**src/rtl/recipe_pkg.sv**
```systemverilog
// Shared types and constants for the recipe checker: word layout, colour codes, FSM states.
package recipe_pkg;

    localparam int RECIPE_W   = 18;
    localparam int CLR_W      = 3;
    localparam int NUM_LAYERS = 6;
    localparam int IDX_W      = 3;

    localparam logic [CLR_W-1:0] CLR_NONE   = 3'b000;
    localparam logic [CLR_W-1:0] CLR_CHERRY = 3'b111;

    // Bit offsets of each 3-bit slice inside the 18-bit recipe word
    localparam int CHERRY_LSB = 15;
    localparam int LAYER1_LSB = 12;
    localparam int LAYER2_LSB = 9;
    localparam int LAYER3_LSB = 6;
    localparam int LAYER4_LSB = 3;
    localparam int LAYER5_LSB = 0;

    typedef enum logic [1:0] {
        ST_IDLE  = 2'd0,
        ST_LOAD  = 2'd1,
        ST_CHECK = 2'd2,
        ST_DONE  = 2'd3
    } state_e;

endpackage

```
**src/rtl/recipe_layer_sel.sv**
```systemverilog
// Picks the colour slice of the latched recipe for a stacking index
// (0..4 = layer1..layer5, 5 = cherry, anything else = no layer).
module recipe_layer_sel
    import recipe_pkg::*;
(
    input  logic [RECIPE_W-1:0] recipe_i,
    input  logic [IDX_W-1:0]    idx_i,
    output logic [CLR_W-1:0]    clr_o
);

    always_comb begin
        clr_o = CLR_NONE;
        case (idx_i)
            3'd0:    clr_o = recipe_i[LAYER1_LSB +: CLR_W];
            3'd1:    clr_o = recipe_i[LAYER2_LSB +: CLR_W];
            3'd2:    clr_o = recipe_i[LAYER3_LSB +: CLR_W];
            3'd3:    clr_o = recipe_i[LAYER4_LSB +: CLR_W];
            3'd4:    clr_o = recipe_i[LAYER5_LSB +: CLR_W];
            3'd5:    clr_o = recipe_i[CHERRY_LSB +: CLR_W];
            default: clr_o = CLR_NONE;
        endcase
    end

endmodule

```
**config.mk**
```make
export PLATFORM = asap7
export DESIGN_NAME = recipe_layer_sel
export DESIGN_NICKNAME = d
export VERILOG_FILES = /design/src/rtl/recipe_pkg.sv /design/src/rtl/recipe_layer_sel.sv
export SDC_FILE = /design/constraint.sdc
export NUM_CORES = 1
export LEC_CHECK = 0
export BUFFER_PORTS_ARGS = -buffer_cell BUFx2_ASAP7_75t_R
export CAP_MARGIN = 20
export CORE_AREA = 1.5 1.5 5.6 5.8
export CORNER = BC
export DETAILED_ROUTE_END_ITERATION = 12
export DIE_AREA = 0 0 7.1 7.3
export PLACE_DENSITY = 0.5
export SLEW_MARGIN = 10
export SYNTH_ARGS = -nofsm -noshare
export SYNTH_HDL_FRONTEND = slang
export SYNTH_SLANG_ARGS = --single-unit
```
**constraint.sdc**
```tcl
# times in ps, capacitances in fF
create_clock -name vclk -period 310
set_input_delay 62 -clock vclk [all_inputs]
set_output_delay 62 -clock vclk [all_outputs]
set_load 2 [all_outputs]
```
==> results of run 1 <==
==> kinds of logic (layout without fill, tap and decap cells) <==
| group | after synthesis | after routing |
|---|---|---|
| buffers and inverters | 4 | 27 |
| AOI/OAI and AO/OA | 9 | 9 |
| and+or+nand+nor | 18 | 18 |
==> power by group <==
| part | total [W] | internal [W] | switching [W] |
|---|---|---|---|
| sequential | 0 | 0 | 0 |
| combinational | 0.0000194 | 0.0000118 | 0.00000755 |
| clock | 0 | 0 | 0 |
==> cell usage in the layout (no fill, tap or decap) <==
| cell type | n |
|---|---|
| BUFx2 | 24 |
| AO21x1 | 7 |
| AND2x2 | 6 |
| AND3x1 | 5 |
| INVx1 | 3 |
| AND4x1 | 3 |
| AO32x1 | 2 |
| NOR2x1 | 1 |
| OR3x2 | 1 |
| OR2x2 | 1 |
| OR4x1 | 1 |
==> through the flow <==
stage	power [W]	setup WS, ps
after CTS	0.0000196	67.5
final	0.0000194	67.7
after global routing	0.0000203	64.0
after detailed placement	0.0000196	67.6
after floorplan	0.0000110	102
after global placement	0.0000196	69.0
==> synthesized netlist by cell type <==
master and number:
AO21x1 7, AND2x2 6, AND3x1 5, AND4x1 3
INVx1 3, AO32x1 2, BUFx6f 1, NOR2x1 1
OR2x2 1, OR3x2 1, OR4x1 1
==> cell type report <==
class / count / share of cell area (%)
Multi-Input combinational cell: 27 / 47.5
Timing Repair Buffer: 24 / 33.3
Inverter: 3 / 2.50
Tap cell: 30 / 16.7
==> worst min-delay path, delay by kind of cell <==
family	cells	cell delay, ps
buf+inv	2	24
simple gates	2	26
==> worst max path at each step <==
stage	to	cells past startpoint
global route	clr_o[1]	6
global placement	clr_o[1]	6
CTS	clr_o[1]	6
floorplan	clr_o[1]	5
finish	clr_o[1]	6
detailed placement	clr_o[1]	6
==> layer usage <==
layer	share of wire, %	wire length, um
M7	0	0
M6	0	0
M5	14	15
M4	12	13
M3	38	40
M2	33	35
==> impl_metrics.env, run 1 <==
export IMPL_outcome="finished, final reports clean"
export IMPL_die_height_um=7.30
export IMPL_stdcell_count=84
export IMPL_yosys_warnings=1
export IMPL_critPathLaunchType="primary input"
export IMPL_ios=24
export IMPL_layout_min_cycle_time_ps=242
export IMPL_end_kind="output pin"
export IMPL_vias=383
export IMPL_insertedDiodeCount=0
export IMPL_die_area_um2=51.8
export IMPL_multi_input_area_um2=2.49
export IMPL_crit_start="idx_i[2]"
export IMPL_drive_gt1_share_pct=59.3
export IMPL_fp_row_count=15
export IMPL_postCtsHoldBufs=0
export IMPL_drc=0
export IMPL_post_route_period_util_pct=78.2
export IMPL_flops_and_latches=0
export IMPL_regArea_um2=0
export IMPL_tightest_slew_ps=34.6
export IMPL_use_m4_pct=1.05
export IMPL_wl_um=106
export IMPL_synthTopCellsByArea="AO21x1 (22%), AND2x2 (19%), AND3x1 (16%), AND4x1 (11%), AO32x1 (8.4%)"
export IMPL_worst_path_max_delay_cell="OR3x2"
export IMPL_dp_hpwl_um=98.1
export IMPL_worstPathMaxFanout=8
export IMPL_post_place_cells=84
export IMPL_final_hold_viol_count=0
export IMPL_drt_iter0_drc=3
export IMPL_hold_path_end="clr_o[2]"
export IMPL_synth_top_area_share_pct=22.1
export IMPL_crit_path_max_incr_delay_ps=24
export IMPL_post_cts_resized=0
export IMPL_final_cell_area_um2=5.25
export IMPL_top_usage_layer="M2"
export IMPL_crit_top_cell="BUFx2"
export IMPL_via_per_inst=4.56
export IMPL_crit_required_ps=248
export IMPL_n_fill_cell=98
export IMPL_nNetsFinal=77
export IMPL_coreArea_um2=16.4
export IMPL_wl_per_cell_um=1.26
export IMPL_hold_ws_ps=175
export IMPL_path_class="in2out"
export IMPL_vdd_drop_max_mv=0.358
export IMPL_gp_congestion=0.458
export IMPL_setup_violations=0
export IMPL_use_m2_pct=4.54
export IMPL_synth_xor_area_share_pct=0
export IMPL_p_per_area_nw_per_um2=3690
export IMPL_cp_top_family="buffers and inverters"
export IMPL_grt_ovfl_total=0
export IMPL_synthCells=31
export IMPL_synth_simple_area_share_pct=59.5
export IMPL_place_area_um2=5.25
export IMPL_drv_cap=0
export IMPL_min_delay_start="recipe_i[2]"
export IMPL_syn_area_um2=2.77
export IMPL_die_x_um=7.10
export IMPL_gr_usage_all_layers_pct=2.39
export IMPL_syn2layout_area_growth_pct=89.5
export IMPL_power_leakage_nw=3.07
export IMPL_grt_util_m3_pct=4.35
export IMPL_io_buffers=24
export IMPL_grt_pass1_wl_um=164
export IMPL_start_util_pct=16.9
export IMPL_synth_nets=52
export IMPL_clockBufferCount=0
export IMPL_ant_nets=0
export IMPL_drt_pass1_iter_count=2
export IMPL_synth_compound_area_share_pct=30.5
export IMPL_ys_seq_area_share_pct=0
export IMPL_cts_setup_buffers=0
export IMPL_fmax_mhz=4130
export IMPL_arrival_ps=180
export IMPL_critPathBufInv=3
export IMPL_syn_mean_instance_area_um2=0.0894
export IMPL_holdPathStages=4
export IMPL_grt_pass1_vias=405
export IMPL_finalCoreUtilization_pct=32.0
export IMPL_synth_fa_ha_area_share_pct=0
export IMPL_grt_max_degree=10
export IMPL_path_cells="BUFx2 > INVx1 > AO21x1 > AO32x1 > OR3x2 > BUFx2"
export IMPL_holdCritPathClass="in2out"
export IMPL_slew_limit_headroom_pct=89.2
export IMPL_synth_comb_area_leader="simple AND/OR/NAND/NOR gates"
export IMPL_fin_setup_tns_ps=0
export IMPL_slew_violations=0
export IMPL_rsz0062_at_grt="no"
export IMPL_yosysUniqueCellTypes=11
export IMPL_synth_top_area_cell="AO21x1"
Note: power is estimated with default switching activity, not from simulation.
==> run 2, diff against run 1 <==
- clock period: 310 -> 226 ps (I/O delays scaled with it)
==> impl_metrics.env, run 2 (synthesized netlist as in run 1, its figures left out) <==
export IMPL_ant_nets=0
export IMPL_io_buffers=24
export IMPL_arrival_ps=163
export IMPL_drt_pass1_iter_count=2
export IMPL_tightest_slew_ps=34.8
export IMPL_gp_congestion=0.458
export IMPL_ios=24
export IMPL_insertedDiodeCount=0
export IMPL_drt_iter0_drc=4
export IMPL_stdcell_count=84
export IMPL_grt_ovfl_total=0
export IMPL_clockBufferCount=0
export IMPL_p_per_area_nw_per_um2=5070
export IMPL_place_area_um2=5.25
export IMPL_nNetsFinal=77
export IMPL_setup_violations=0
export IMPL_start_util_pct=16.9
export IMPL_grt_max_degree=10
export IMPL_postCtsHoldBufs=0
export IMPL_layout_min_cycle_time_ps=208
export IMPL_path_class="in2out"
export IMPL_grt_pass1_vias=419
export IMPL_fmax_mhz=4800
export IMPL_drive_gt1_share_pct=59.3
export IMPL_gr_usage_all_layers_pct=2.40
export IMPL_finalCoreUtilization_pct=32.0
export IMPL_syn2layout_area_growth_pct=89.5
export IMPL_die_x_um=7.10
export IMPL_final_cell_area_um2=5.25
export IMPL_slew_violations=0
export IMPL_fin_setup_tns_ps=0
export IMPL_crit_end="clr_o[1]"
export IMPL_drc=0
export IMPL_final_hold_viol_count=0
export IMPL_rsz0062_at_grt="no"
export IMPL_n_fill_cell=111
export IMPL_final_common_cell="BUFx2"
export IMPL_grt_pass1_wl_um=167
export IMPL_worstPathMaxFanout=8
export IMPL_vias=386
export IMPL_critPathLaunchType="primary input"
export IMPL_die_area_um2=51.8
export IMPL_post_route_period_util_pct=92.2
export IMPL_vdd_drop_max_mv=0.458
export IMPL_post_cts_resized=0
export IMPL_drv_cap=0
export IMPL_fp_row_count=15
export IMPL_dp_hpwl_um=98.2
export IMPL_final_cell_mix="BUFx2 (24), AO21x1 (7), AND2x2 (6), AND3x1 (5)"
export IMPL_wl_per_cell_um=1.26
export IMPL_wl_um=106
export IMPL_hold_ws_ps=141
export IMPL_die_height_um=7.30
export IMPL_post_place_cells=84
export IMPL_holdCritPathClass="in2out"
export IMPL_regArea_um2=0
export IMPL_coreArea_um2=16.4
export IMPL_cts_setup_buffers=0
export IMPL_end_kind="output pin"
export IMPL_power_leakage_nw=3.07
export IMPL_via_per_inst=4.60
export IMPL_crit_required_ps=181
export IMPL_flops_and_latches=0
export IMPL_multi_input_area_um2=2.49
export IMPL_slew_limit_headroom_pct=89.1
export IMPL_crit_start="idx_i[2]"
export IMPL_outcome="finished, final reports clean"
## run 2: layout make-up
type	instances	share of cell area (%)
multi-input combinational	27	47.5
inverter	3	2.50
timing repair buffer	24	33.3
tap	30	16.7
## run 2: per-stage QoR
step	total power, W	setup slack (ps)
after floorplan	0.0000151	51.7
after global placement	0.0000270	18.6
after global routing	0.0000278	13.0
after detailed placement	0.0000268	18.0
final	0.0000266	17.7
after CTS	0.0000268	17.8
## run 2: layer usage
| layer | part of all wire, % | GRT usage, % | routed length [um] | vias up |
|---|---|---|---|---|
| M1 | - | - | - | 162 |
| M5 | 16 | 2.04 | 17 | 0 |
| M2 | 35 | 4.75 | 37 | 180 |
| M4 | 12 | 0.973 | 13 | 14 |
| M7 | 0 | 0 | 0 | - |
| M6 | 0 | 0 | 0 | 0 |
| M3 | 37 | 4.16 | 39 | 30 |
## run 2: power breakdown
group | internal (W) | switching [W] | leakage [nW]
registers | 0 | 0 | 0
clock network | 0 | 0 | 0
logic | 0.0000162 | 0.0000104 | 3.07
## run 2: worst min-delay path by stage
| stage | to | cells past startpoint | slack, ps | from |
|---|---|---|---|---|
| global placement | clr_o[2] | 4 | 142 | recipe_i[2] |
| detailed placement | clr_o[2] | 4 | 142 | recipe_i[2] |
| CTS | clr_o[2] | 4 | 142 | recipe_i[2] |
| floorplan | clr_o[2] | 2 | 118 | idx_i[2] |
| finish | clr_o[2] | 4 | 141 | recipe_i[2] |
| global route | clr_o[2] | 4 | 144 | recipe_i[2] |
## run 2: worst max-delay path, stage by stage
cell    delay, ps
BUFx2          16
INVx1          19
AO21x1         20
AO32x1         22
OR3x2          24
BUFx2          16
==> run 3, diff against run 2 <==
- clock period: 226 -> 203 ps (I/O delays scaled with it)
==> impl_metrics.env, run 3 (synthesized netlist as in run 1, its figures left out) <==
export IMPL_flops_and_latches=0
export IMPL_power_leakage_nw=3.13
export IMPL_arrival_ps=153
export IMPL_slew_limit_headroom_pct=91.9
export IMPL_die_x_um=7.10
export IMPL_wl_um=107
export IMPL_path_cells="BUFx2 > NOR2x1 > AO21x1 > AO32x1 > OR3x2 > BUFx2"
export IMPL_final_hold_viol_count=0
export IMPL_drv_cap=0
export IMPL_syn2layout_area_growth_pct=92.6
export IMPL_wl_per_cell_um=1.26
export IMPL_top_usage_layer="M2"
export IMPL_io_buffers=24
export IMPL_die_area_um2=51.8
export IMPL_crit_required_ps=162
export IMPL_use_m2_pct=4.61
export IMPL_drt_pass1_iter_count=1
export IMPL_drive_gt1_share_pct=60.0
export IMPL_cts_setup_buffers=0
export IMPL_drc=0
export IMPL_postCtsHoldBufs=0
export IMPL_vias=402
export IMPL_post_cts_resized=0
export IMPL_layout_min_cycle_time_ps=194
export IMPL_setup_violations=0
export IMPL_worst_path_max_delay_cell="OR3x2"
export IMPL_ant_nets=0
export IMPL_wl_m3_um=39
export IMPL_fp_row_count=15
export IMPL_final_common_cell="BUFx2"
export IMPL_grt_pass1_wl_um=157
export IMPL_n_fill_cell=88
export IMPL_die_height_um=7.30
export IMPL_clockBufferCount=0
export IMPL_place_area_um2=5.34
export IMPL_path_class="in2out"
export IMPL_regArea_um2=0
export IMPL_start_util_pct=16.9
export IMPL_wl_m4_um=11
export IMPL_outcome="finished, final reports clean"
export IMPL_rsz0062_at_grt="no"
export IMPL_gp_congestion=0.460
export IMPL_grt_max_degree=10
export IMPL_critPathBufInv=2
export IMPL_coreArea_um2=16.4
export IMPL_fin_setup_tns_ps=0
export IMPL_nNetsFinal=78
export IMPL_end_kind="output pin"
export IMPL_post_route_period_util_pct=95.5
export IMPL_crit_top_cell="BUFx2"
export IMPL_ios=24
export IMPL_crit_path_max_incr_delay_ps=24
export IMPL_cp_top_family="simple AND/OR/NAND/NOR gates"
export IMPL_use_m4_pct=0.973
export IMPL_critPathLaunchType="primary input"
export IMPL_tightest_slew_ps=26.0
export IMPL_holdCritPathClass="in2out"
export IMPL_p_per_area_nw_per_um2=5660
export IMPL_grt_util_m3_pct=3.66
export IMPL_final_cell_area_um2=5.34
export IMPL_insertedDiodeCount=0
export IMPL_vdd_drop_max_mv=0.550
export IMPL_grt_pass1_vias=417
export IMPL_worstPathMaxFanout=9
export IMPL_grt_ovfl_total=0
export IMPL_gr_usage_all_layers_pct=2.28
export IMPL_slew_violations=0
export IMPL_final_cell_mix="BUFx2 (24), AO21x1 (7), AND2x2 (6), AND3x1 (5)"
export IMPL_drt_iter0_drc=0
export IMPL_via_per_inst=4.73
export IMPL_wl_m2_um=39
export IMPL_fmax_mhz=5160
export IMPL_multi_input_area_um2=2.49
-- run 3: cell types whose count changed in the layout (fill, tap and decap cells not counted) --
| cell | previous run | this run |
|---|---|---|
| BUFx3 | 0 | 1 |
-- run 3: path summary, 6_finish.rpt --
| kind | start | to | slack, ps | cells past startpoint |
|---|---|---|---|---|
| max | idx_i[0] | clr_o[1] | 9 | 6 |
| min | recipe_i[2] | clr_o[2] | 132 | 4 |
-- run 3: worst min-delay path, cell delays in order --
cell and delay (ps):
BUFx2 10, AND3x1 16, OR4x1 10, BUFx2 14
-- run 3: cell type report --
cell class         count  area share (%)
inverters              3            2.46
multi-input cells     27            46.7
well taps             30            16.4
repair buffers        25            34.4
-- run 3: per-layer routing --
metal | vias to the layer above | part of all wire [%]
M7 | - | 0
M3 | 35 | 36
M2 | 189 | 36
M4 | 14 | 10
M6 | 0 | 0
M1 | 164 | -
M5 | 0 | 16
-- run 3: metrics by stage --
| step | hold WS, ps | total power (W) | utilization (%) | setup slack (ps) | std cells |
|---|---|---|---|---|---|
| floorplan | 109 | 0.0000168 | - | 37.9 | 31 |
| global placement | 133 | 0.0000305 | 32.5 | 8.97 | 85 |
| detailed placement | 133 | 0.0000304 | 32.5 | 10.2 | 85 |
| CTS | 133 | 0.0000305 | 32.5 | 9.82 | 85 |
| global route | 134 | 0.0000316 | 32.5 | 6.00 | 85 |
| finish | 132 | 0.0000302 | 32.5 | 9.24 | 85 |
-- run 3: report_power, final --
part,internal [W],switching [W],leakage [nW]
logic,0.0000185,0.0000117,3.13
registers,0,0,0
clock network,0,0,0
total,0.0000185,0.0000117,3.13
